[src/rtl/imem_loader_pkg.sv]
// Shared types and constants for the boot-time instruction-memory loader.
// Imported by the loader top, its checksum accumulator and its bus interface.
package imem_loader_pkg;

   typedef enum logic [2:0] {
      S_LEN_HI,
      S_LEN_LO,
      S_DATA_HI,
      S_DATA_LO,
      S_CSUM,
      S_DONE,
      S_ERROR
   } loader_state_t;

   localparam logic [7:0] CSUM_GOOD = 8'h00;
   localparam int         INSTR_W   = 16;

   // Byte-stream side is open whenever a frame is still being parsed.
   function automatic logic state_accepts_bytes(input loader_state_t s);
      return (s != S_DONE) && (s != S_ERROR);
   endfunction

endpackage

[src/rtl/imem_loader_if.sv]
// Byte-stream input and instruction-memory write port of the loader.
// master = the loader itself, slave = the stream source / memory side.
interface imem_loader_if
   import imem_loader_pkg::*;
#(
   parameter int ADDR_W = 16
);
   logic [7:0]         rx_data_i;
   logic               rx_valid_i;
   logic               rx_ready_o;
   logic               imem_we_o;
   logic [ADDR_W-1:0]  imem_addr_o;
   logic [INSTR_W-1:0] imem_wdata_o;

   modport master (
      input  rx_data_i, rx_valid_i,
      output rx_ready_o, imem_we_o, imem_addr_o, imem_wdata_o
   );

   modport slave (
      output rx_data_i, rx_valid_i,
      input  rx_ready_o, imem_we_o, imem_addr_o, imem_wdata_o
   );
endinterface

[src/rtl/imem_loader_csum.sv]
// 8-bit modular accumulator over every accepted frame byte.
// zero_o looks ahead: it reports whether the sum including byte_in would be CSUM_GOOD.
module loader_csum
   import imem_loader_pkg::*;
(
   input  logic       clk,
   input  logic       rst,
   input  logic       clear,
   input  logic       add_en,
   input  logic [7:0] byte_in,
   output logic [7:0] sum_o,
   output logic       zero_o
);

   logic [7:0] sum_q, sum_d;

   always_comb begin
      // NOTE: every always_comb output gets a default first so no latch is inferred.
      sum_d = sum_q;
      if (clear) begin
         sum_d = 8'h00;
      end else if (add_en) begin
         sum_d = sum_q + byte_in;
      end
   end

   always_ff @(posedge clk) begin
      // NOTE: sequential state uses non-blocking assignments only.
      if (!rst) begin
         sum_q <= 8'h00;
      end else begin
         sum_q <= sum_d;
      end
   end

   assign sum_o  = sum_q;
   assign zero_o = (8'(sum_q + byte_in) == CSUM_GOOD);

endmodule

[src/rtl/imem_loader.sv]
// Boot-time instruction-memory programmer: parses LEN/N words/CSUM frames, writes words
// from address 0 and releases the processor only after a frame passes its checksum.
module imem_loader
   import imem_loader_pkg::*;
#(
   parameter int IMEM_DEPTH = 256,
   parameter int ADDR_W     = 16
)(
   input  logic                clk,
   input  logic                rst,
   imem_loader_if.master       bus,
   input  logic                reload_i,
   output logic                cpu_run_o,
   output logic                load_done_o,
   output logic                load_err_o,
   output logic [15:0]         words_loaded_o
);

   localparam logic [16:0] DEPTH_L = 17'(IMEM_DEPTH);

   loader_state_t      state_q, state_d;
   logic [15:0]        len_q, len_d;
   logic [7:0]         hi_q, hi_d;
   logic [15:0]        words_q, words_d;
   logic               we_q, we_d;
   logic [ADDR_W-1:0]  addr_q, addr_d;
   logic [INSTR_W-1:0] wdata_q, wdata_d;
   logic               run_q, run_d;
   logic               done_q, done_d;
   logic               err_q, err_d;

   logic               rx_ready;
   logic               accept;
   logic               reload_go;
   logic               csum_zero;
   logic [7:0]         csum_sum_unused;

   assign rx_ready  = state_accepts_bytes(state_q);
   assign accept    = bus.rx_valid_i && rx_ready;
   assign reload_go = reload_i && !rx_ready;

   loader_csum u_csum (
      .clk     (clk),
      .rst     (rst),
      .clear   (reload_go),
      .add_en  (accept),
      .byte_in (bus.rx_data_i),
      .sum_o   (csum_sum_unused),
      .zero_o  (csum_zero)
   );

   always_comb begin
      state_d = state_q;
      len_d   = len_q;
      hi_d    = hi_q;
      words_d = words_q;
      we_d    = 1'b0;
      addr_d  = addr_q;
      wdata_d = wdata_q;

      if (reload_go) begin
         state_d = S_LEN_HI;
         len_d   = 16'h0000;
         words_d = 16'h0000;
      end else if (accept) begin
         unique case (state_q)
            S_LEN_HI: begin
               len_d   = {bus.rx_data_i, 8'h00};
               state_d = S_LEN_LO;
            end
            S_LEN_LO: begin
               len_d = {len_q[15:8], bus.rx_data_i};
               if ({1'b0, len_d} > DEPTH_L) begin
                  state_d = S_ERROR;
               end else if (len_d == 16'h0000) begin
                  state_d = S_CSUM;
               end else begin
                  state_d = S_DATA_HI;
               end
            end
            S_DATA_HI: begin
               hi_d    = bus.rx_data_i;
               state_d = S_DATA_LO;
            end
            S_DATA_LO: begin
               // Address is the pre-increment count, so a frame always writes 0..N-1.
               we_d    = 1'b1;
               addr_d  = ADDR_W'(words_q);
               wdata_d = {hi_q, bus.rx_data_i};
               words_d = words_q + 16'd1;
               state_d = (words_d == len_q) ? S_CSUM : S_DATA_HI;
            end
            S_CSUM: begin
               state_d = csum_zero ? S_DONE : S_ERROR;
            end
            default: begin
               state_d = state_q;
            end
         endcase
      end

      // Status flags are a registered decode of the next state, so they move on the transition edge.
      run_d  = (state_d == S_DONE);
      done_d = (state_d == S_DONE);
      err_d  = (state_d == S_ERROR);
   end

   always_ff @(posedge clk) begin
      if (!rst) begin
         state_q <= S_LEN_HI;
         len_q   <= 16'h0000;
         hi_q    <= 8'h00;
         words_q <= 16'h0000;
         we_q    <= 1'b0;
         addr_q  <= '0;
         wdata_q <= '0;
         run_q   <= 1'b0;
         done_q  <= 1'b0;
         err_q   <= 1'b0;
      end else begin
         state_q <= state_d;
         len_q   <= len_d;
         hi_q    <= hi_d;
         words_q <= words_d;
         we_q    <= we_d;
         addr_q  <= addr_d;
         wdata_q <= wdata_d;
         run_q   <= run_d;
         done_q  <= done_d;
         err_q   <= err_d;
      end
   end

   assign bus.rx_ready_o   = rx_ready;
   assign bus.imem_we_o    = we_q;
   assign bus.imem_addr_o  = addr_q;
   assign bus.imem_wdata_o = wdata_q;
   assign cpu_run_o        = run_q;
   assign load_done_o      = done_q;
   assign load_err_o       = err_q;
   assign words_loaded_o   = words_q;

endmodule

[src/flat_wrapper.sv]
// flat-port wrapper written by rule: the top's interface ports become plain ports
module imem_loader_flat import imem_loader_pkg::*;
#(
   parameter int IMEM_DEPTH = 256,
   parameter int ADDR_W     = 16
)
  (clk, rst, reload_i, cpu_run_o, load_done_o, load_err_o, words_loaded_o, bus_rx_data_i, bus_rx_valid_i, bus_rx_ready_o, bus_imem_we_o, bus_imem_addr_o, bus_imem_wdata_o);
  imem_loader_if #(.ADDR_W(ADDR_W)) bus_i ();
  input  logic clk;
  input  logic rst;
  input  logic reload_i;
  output logic cpu_run_o;
  output logic load_done_o;
  output logic load_err_o;
  output logic [15:0] words_loaded_o;
  input wire logic [$bits(bus_i.rx_data_i)-1:0] bus_rx_data_i;
  input wire logic [$bits(bus_i.rx_valid_i)-1:0] bus_rx_valid_i;
  output wire logic [$bits(bus_i.rx_ready_o)-1:0] bus_rx_ready_o;
  output wire logic [$bits(bus_i.imem_we_o)-1:0] bus_imem_we_o;
  output wire logic [$bits(bus_i.imem_addr_o)-1:0] bus_imem_addr_o;
  output wire logic [$bits(bus_i.imem_wdata_o)-1:0] bus_imem_wdata_o;
  assign bus_i.rx_data_i = bus_rx_data_i;
  assign bus_i.rx_valid_i = bus_rx_valid_i;
  assign bus_rx_ready_o = bus_i.rx_ready_o;
  assign bus_imem_we_o = bus_i.imem_we_o;
  assign bus_imem_addr_o = bus_i.imem_addr_o;
  assign bus_imem_wdata_o = bus_i.imem_wdata_o;
  imem_loader #(.IMEM_DEPTH(IMEM_DEPTH), .ADDR_W(ADDR_W)) u_core (.clk(clk), .rst(rst), .bus(bus_i), .reload_i(reload_i), .cpu_run_o(cpu_run_o), .load_done_o(load_done_o), .load_err_o(load_err_o), .words_loaded_o(words_loaded_o));
endmodule
[config.mk]
export PLATFORM = ihp-sg13g2
export DESIGN_NAME = imem_loader_flat
export DESIGN_NICKNAME = d
export VERILOG_FILES = /design/src/rtl/imem_loader_pkg.sv /design/src/rtl/imem_loader_if.sv /design/src/rtl/imem_loader_csum.sv /design/src/rtl/imem_loader.sv /design/src/flat_wrapper.sv
export SDC_FILE = /design/constraint.sdc
export NUM_CORES = 1
export LEC_CHECK = 0
export ABC_AREA = 1
export BUFFER_PORTS_ARGS = -buffer_cell sg13g2_buf_2
export CORE_MARGIN = 20
export CORE_UTILIZATION = 40
export CTS_CLUSTER_DIAMETER = 120
export CTS_CLUSTER_SIZE = 5
export DETAILED_ROUTE_END_ITERATION = 8
export HOLD_SLACK_MARGIN = 0.06
export PLACE_DENSITY = 0.66
export SYNTH_ARGS = -nofsm -noshare
export SYNTH_HDL_FRONTEND = slang
export SYNTH_HIERARCHICAL = 1
export SYNTH_SLANG_ARGS = --single-unit
[constraint.sdc]
create_clock -name clk -period 1.8 [get_ports clk]
set_input_delay 0.27 -clock clk [delete_from_list [all_inputs] [get_ports clk]]
set_output_delay 0.27 -clock clk [all_outputs]
set_load 0.05 [all_outputs]
# Word level (Yosys, flattened, before mapping)
# Index checks and enable logic that the tools add are counted.
# word_totals
reg_bits	86
inputBits	12
out_inout_bits	53
wordCells	51
# op_classes
n_addsub	2
order_cmp	1
eq_ne	9
mux	9
bitwise	4
reduce_logical	15
# ops
op	n
$pmux 16 s2	1
$add 16x1->16 const B	1
$eq 16x16->1	1
$gt 16x9->1 const B	1
$logic_not 16->1	1
$mux 3	5
$pmux 3 s5	1
$eq 3x3->1 const B	3
$reduce_and 3->1	3
$add 8x8->8	1
$logic_not 8->1	1
$eq 3x2->1 const B	2
$ne 3x3->1 const B	2
$not 1->1	4
$reduce_and 2->1	2
$eq 3x1->1 const B	1
$logic_and 1x1->1	3
$logic_not 3->1	1
$reduce_or 3->1	1
$mux 2	1
$reduce_bool 2->1	1
$reduce_or 2->1	1
$logic_not 1->1	1
$mux 1	1

# Longest topological paths before layout
# Gate-level depths: netlist of run 1.
# depth
ltp_word	7
depth_mapped	21
mapped_depth_nobuf	21

# By module
# Netlist of run 1, hierarchy kept.
# by_module_without_submodules
module	n_inst	cells_per_inst	area_per_inst_um2	seq_area_each_um2
imem_loader	1	436	6852.6	3821.1
loader_csum	1	71	1039.7	391.9

# Least setup slack after synthesis of run 1
# OpenSTA, ideal clock, no wires.
# synth_path
kind	register to register
startpoint	reg u_core.words_q[1], in the netlist u_core/words_loaded_o[1]
endpoint	reg u_core.err_q, in the netlist u_core/load_err_o
setup_ns	0.122
t_arrival_ns	1.834
required_ns	1.678
setup_slack_ns	-0.156
stages_incl_launch_ff	13
n_path_buf	0
synth_period_minus_slack_ns	1.956
cell_sequence	dfrbpq_1 > nand3_1 > nor3_2 > nand4_1 > nor3_2 > nand4_1 > xnor2_1 > xnor2_1 > nor2_2 > nand4_1 > nand2_1 > nand2_1 > nor2_1
# synth_via
elab_chain_len	7
# synth_rtl
item	line	text
from (decl)	imem_loader.sv:24	logic [15:0] words_q, words_d;
from (signal assigned)	imem_loader.sv:124	words_q <= words_d;
$add 16x1->16	imem_loader.sv:90	words_d = words_q + 16'd1;
$eq 16x16->1	imem_loader.sv:91	state_d = (words_d == len_q) ? S_CSUM : S_DATA_HI;
$mux 3	imem_loader.sv:91	
$pmux 3 s5	imem_loader.sv:66	unique case (state_q)
$mux 3	imem_loader.sv:65	end else if (accept) begin
$mux 3	imem_loader.sv:61	if (reload_go) begin
$eq 3x3->1	imem_loader.sv:105	err_d = (state_d == S_ERROR);
to (signal assigned)	imem_loader.sv:130	err_q <= err_d;
to (decl)	imem_loader.sv:30	logic err_q, err_d;
# No other way between the ends.
# A chain may end at the register's enable or synchronous reset.

# Worst setup path in the final report of run 1
# layout_path
startpoint	reg u_core.words_q[2], in the netlist u_core/words_loaded_o[2]
endpoint	reg u_core.words_q[8], in the netlist u_core/words_loaded_o[8]
# layout_via
elab_chain_len	1
# layout_rtl
item	line
$add 16x1->16	imem_loader.sv:90
# No other way between the ends.

==> reports/results.tsv, run 1 <==
metric	value	unit
grt_first_pass_wirelength	26200	um
finalCriticalPeriod	2.01	ns
drive_gt1_frac	0.162	
track_usage	0.0696	
rsz0062_at_grt	yes	
antennaDiodeCount	0	
wl	16300	um
rows	36	
die_y	180	um
path_cells	buf_2 -> nand3_1 -> nor3_2 -> nand4_1 -> buf_2 -> xnor2_1 -> buf_1 -> buf_1 -> buf_1 -> buf_1 -> buf_1 -> buf_1 -> buf_1 -> buf_1 -> buf_1 -> buf_1 -> buf_2 -> buf_1 -> buf_1 -> a21oi_1	
max_freq	497	MHz
crit_buf_inv	15	
core	19100	um2
nNetsFinal	751	
crit_path_end_kind	register	
clk_latency	0.30	ns
yosys_warnings	5	
ys_seq_elements	86	
dieArea	32600	um2
antenna_found_initial	0	
first_iter_violations	254	
criticalPathCategory	reg2reg	
cts_tree	built	
setup_viol	5	
ys_types	23	
htreeDepth	4	
numCtsBuffers	17	
violations	fanout limit, setup timing	
syn-instance-count	507	
finalWorstSetupSlack	-0.211	ns
mappedNetlistArea	7890	um2
drc_errors	0	
seq_area_frac_synth	0.534	
rr_startpoint	u_core/words_loaded_o[2]	
hold_depth	3	
skew	0.00855	ns
first_pass_iters	4	
arrival	2.18	ns
hold_viol_final	0	
cts_root_buf	buf_8	
grt_pass1_vias	4045	
area_delta_synth_final	32.7	%
worstRegToRegCells	20	
worstHoldStart	bus_rx_valid_i	
dp_cells	699	
avgSynthCellArea	15.6	um2
clk_pin_slew_worst_paths	0.03	ns
wire_per_inst	21.7	um
ir_drop	7160	uV
worst_path_max_delay_cell	dfrbpq_2	
viasPerCell	5.30	
layout_commonest_cell	tiehi	
power_density	497	nW/um2
hold_buffers	0	
tapCellCount	0	
fin_crit_sh	1.12	
drv_fanout	1	
vias	3982	
num_io_pins	65	
clk_path_buf_depth	2	
port_buffers	64	
crit_required	1.97	ns
overflow	0	
p_leak	590	nW
status	finished with violations	
path_delay_family	buffers and inverters	
hold_class	in2reg	
slew_headroom	0.827	
layout.cells.non_filler	752	
fp.dieW	180	um
cp-start-kind	register	
drtAntennaViolNets	0	
clock-sinks	86	
worstPathMaxFanout	3	
rrSetupSlack	-0.21	ns
initial_utilization	0.414	
cap_viol_max_count	0	
dpl.hpwl	12700	um
cp_common_cell	buf_1	
routabilityCongestion	0.528	
grt_max_degree	17	
tightest_slew	0.434	ns
mostFrequentLayoutCells	tiehi (86), buf_1 (83), dfrbpq_1 (82)	
finalMaxSlewViolations	0	
worstReg2RegEnd	u_core/words_loaded_o[8]	
fin_total_pwr	0.00520	W
post-place-ws	-0.0785	ns
holdPathEnd	u_core/bus.imem_we_o	
critPathMaxStageDelay	0.19	ns
## cells in the mapped netlist
cell / number / area (um2)
inv_1: 53 / 288
nor2_1: 47 / 341
a21oi_1: 73 / 662
dfrbpq_1: 86 / 4210
xor2_1: 12 / 174
nor3_2: 6 / 98.0
nand4_1: 7 / 76.2
inv_2: 1 / 7.26
nand2_2: 11 / 120
xnor2_1: 19 / 276
a22oi_1: 9 / 97.6
nor3_1: 4 / 36.3
nand2_1: 62 / 450
nand2b_1: 1 / 9.07
nor4_1: 5 / 54.4
a21oi_2: 2 / 29.0
nand3b_1: 3 / 38.1
nor2b_1: 5 / 45.4
nand3_1: 13 / 118
buf_1: 22 / 160
nor2_2: 2 / 21.8
o21ai_1: 62 / 562
tiehi: 2 / 14.5
## repair_timing
item / CTS / global route
resized for setup: 6 / 5
gates cloned: 0 / 0
setup endpoints to repair: 4 / 5
pin swaps: 3 / 1
setup buffers: 16 / 5
## tightest hold or removal path: cells and delay by family
kind,cells,cell delay [ns]
buffers and inverters,2,0.12
and+or+nand+nor,1,0.05
## report_power, final
group	switching [W]	internal, W
sequential	0.0000507	0.00271
combinational	0.000295	0.000148
clock	0.000619	0.00138
total	0.000965	0.00424
## stage by stage
step                hold WS [ns]  utilization  TNS [ns]  instance area, um2
finish                     0.183        0.549    -0.796               10500
global route               0.197        0.549     -1.51               10500
CTS                        0.180        0.546    -0.210               10400
detailed placement         0.286        0.495    -0.159                9450
global placement           0.289        0.495         0                9450
floorplan                  0.269            -   -0.0118                8510
## state kept, by name, summed over array words and instances, names as in the netlist
name                     count
u_core/len_q                16
u_core/load_err_o            1
u_core/u_csum/sum_o          8
u_core/bus.imem_we_o         1
u_core/bus.imem_addr_o      16
u_core/state_q               3
u_core/bus.imem_wdata_o     16
u_core/words_loaded_o       16
u_core/load_done_o           1
u_core/hi_q                  8
## per-layer routing
metal	wire length (um)	vias up	share of wire	GRT usage
Metal1	-	2156	-	-
Metal2	8600	1735	0.53	0.173
Metal3	7260	91	0.44	0.112
Metal5	0	-	0	0
Metal4	477	0	0.029	0.00110
## how the worst max path moves through the flow
stage,start,to,slack [ns],cells after the start
after floorplan,u_core/words_loaded_o[1],u_core/load_err_o,-0.01,12
after global placement,u_core/words_loaded_o[2],u_core/load_err_o,0.008,16
after detailed placement,u_core/words_loaded_o[2],u_core/load_done_o,-0.08,16
after CTS,u_core/words_loaded_o[0],u_core/load_done_o,-0.07,16
after global routing,u_core/words_loaded_o[2],u_core/load_done_o,-0.33,21
final,u_core/words_loaded_o[2],u_core/words_loaded_o[8],-0.21,20
## kinds of logic (layout without fill, tap and decap cells)
group                     after synthesis  count (layout)  share of synthesized area
and+or+nand+nor                       166             166                      0.178
AOI/OAI and AO/OA                     146             146                      0.171
DFF                                    86              86                      0.534
buffers and inverters                  76             237                     0.0577
xor gates and xnor gates               31              31                     0.0570
other                                   2              86                    0.00184
## final cells by class
cell class                      count  area [um2]
Timing Repair Buffer              151        1260
Fill cell                        1074        8600
Clock inverter                     10        54.4
Clock buffer                       22         786
Multi-Input combinational cell    343        3230
Tie cell                           86         624
Inverter                           54         296
Sequential cell                    86        4220
Power figures use the tool's default switching activity.
==> inputs of run 2 (changes only) <==
--- a/config.mk
+++ b/config.mk
@@ -8,12 +8,12 @@
 export ABC_AREA = 1
 export BUFFER_PORTS_ARGS = -buffer_cell sg13g2_buf_2
 export CORE_MARGIN = 20
-export CORE_UTILIZATION = 40
+export CORE_UTILIZATION = 50
 export CTS_CLUSTER_DIAMETER = 120
 export CTS_CLUSTER_SIZE = 5
 export DETAILED_ROUTE_END_ITERATION = 8
 export HOLD_SLACK_MARGIN = 0.06
-export PLACE_DENSITY = 0.66
+export PLACE_DENSITY = 0.76
 export SYNTH_ARGS = -nofsm -noshare
 export SYNTH_HDL_FRONTEND = slang
 export SYNTH_HIERARCHICAL = 1
==> constraint.sdc (replaced) <==
create_clock -name clk -period 1.8 [get_ports clk]
set_input_delay 0.27 -clock clk [delete_from_list [all_inputs] [get_ports clk]]
set_output_delay 0.27 -clock clk [all_outputs]
set_load 0.1 [all_outputs]
==> run 2 against run 1 <==
Net effect:
- non-clock buffer count shrank 20
- die area decreased by 16%
- the flow still finishes with violations (fanout limit, setup timing)
- via count down 1.3%
- wire length shrank 3.5%
- combinational power up 9.7%
==> reports/results.tsv, run 2 (synthesis gave the netlist of run 1 again) <==
metric	value	unit
dieArea	27400	um2
place_area	9420	um2
wl	15800	um
fin_crit_sh	1.07	
clk_latency	0.34	ns
first_pass_iters	4	
fp.dieW	166	um
grt_max_degree	17	
core	15200	um2
mostFrequentLayoutCells	tiehi (86), dfrbpq_1 (80), buf_2 (74)	
nNetsFinal	731	
criticalPathCategory	reg2reg	
drtAntennaViolNets	0	
antennaDiodeCount	0	
hold_class	in2reg	
finalWorstSetupSlack	-0.118	ns
critPathMaxStageDelay	0.21	ns
cap_viol_max_count	0	
final_cell_area	9970	um2
area_delta_synth_final	26.3	%
skew	0.00342	ns
initial_utilization	0.521	
numCtsBuffers	17	
cts_root_buf	buf_4	
clk_pin_slew_worst_paths	0.04	ns
vias	3929	
crit_required	2.01	ns
cp_common_cell	nand4_1	
ir_drop	6360	uV
p_leak	367	nW
layout_commonest_cell	tiehi	
violations	fanout limit, setup timing	
cp-start-kind	register	
cts_tree	built	
routabilityCongestion	0.534	
worst_path_max_delay_cell	nand4_1	
rsz0062_at_grt	yes	
clk_path_buf_depth	2	
power_density	448	nW/um2
grt_first_pass_wirelength	25400	um
setup_viol	4	
drc_errors	0	
fillCellCount	800	
rows	32	
seqCellArea	4220	um2
grt_pass1_vias	3937	
htreeDepth	4	
wire_per_inst	21.5	um
path_cells	buf_1 -> nand3_1 -> nor3_2 -> nand4_1 -> nor3_2 -> nand4_1 -> xnor2_1 -> xnor2_1 -> nor2_2 -> nand4_1 -> nand2_1 -> nand2_1 -> nor2_1	
multi_input_area	3240	um2
tapCellCount	0	
utilization	0.658	
antenna_found_initial	0	
status	finished with violations	
arrival	2.13	ns
port_buffers	64	
max_freq	521	MHz
track_usage	0.0794	
overflow	0	
die_y	166	um
drv_fanout	1	
drive_gt1_frac	0.175	
fin_total_pwr	0.00447	W
crit_path_end_kind	register	
finalMaxSlewViolations	0	
viasPerCell	5.37	
path_delay_family	simple AND/OR/NAND/NOR gates	
crit_buf_inv	1	
slew_headroom	0.856	
first_iter_violations	147	
num_io_pins	65	
clock-sinks	86	
worstPathMaxFanout	3	
hold_viol_final	0	
tightest_slew	0.360	ns
dpl.hpwl	12500	um
finalCriticalPeriod	1.92	ns
==> run 2: changes by cell type in the layout (fill, tap and decap cells not counted) <==
cell / delta
buf_2: +3
buf_16: -16
nand2_1: -2
nand2_2: +2
dfrbpq_2: +2
buf_8: +14
buf_1: -22
buf_4: +1
dfrbpq_1: -2
==> run 2: timing repair <==
action	4_1_cts	5_1_grt
pin swaps	0	4
hold buffers	0	0
gates resized for setup	5	7
endpoints found under the setup margin	4	4
setup buffers	2	2
==> run 2: where the power goes <==
part           total [W]  switching, W  internal (W)
Clock            0.00122      0.000504      0.000718
Combinational   0.000485      0.000342      0.000144
Sequential       0.00276     0.0000507       0.00271
Total            0.00447      0.000897       0.00357
==> run 2: layer usage <==
metal	vias to the layer above	track usage	wire [um]
Metal5	-	0	13
Metal4	3	0.00212	756
Metal3	109	0.121	6630
Metal2	1712	0.204	8370
Metal1	2105	-	-
==> run 2: per-stage QoR <==
stage	cells	hold WS, ns	setup slack [ns]	TNS [ns]
2_1_floorplan	591	0.269	-0.123	-0.373
3_3_place_gp	696	0.287	0.0269	0
3_5_place_dp	696	0.285	-0.0720	-0.146
4_1_cts	730	0.134	-0.0878	-0.179
5_1_grt	732	0.130	-0.284	-1.02
6_report	732	0.145	-0.118	-0.333
==> run 2: worst min-delay path: cells and delay by family <==
kind | cells | cell delay, ns
buffers and inverters | 2 | 0.11
AND/OR/NAND/NOR | 1 | 0.06
==> run 2: layout make-up <==
| class | count | share of cell area |
|---|---|---|
| clock inverters | 10 | 0.00546 |
| flip-flops and latches | 86 | 0.424 |
| tie cells | 86 | 0.0626 |
| inverters | 54 | 0.0297 |
| clock buffers | 22 | 0.0430 |
| repair buffers | 131 | 0.110 |
| multi-input cells | 343 | 0.325 |
==> run 2: final timing paths <==
check | startpoint | to | slack, ns | depth (start not counted)
max | u_core/words_loaded_o[2] | u_core/load_err_o | -0.12 | 13
min | bus_rx_valid_i | u_core/bus.imem_we_o | 0.14 | 3
max reg2reg | u_core/words_loaded_o[2] | u_core/load_err_o | -0.12 | 13
min reg2reg | u_core/hi_q[2] | u_core/bus.imem_wdata_o[10] | 0.29 | 2
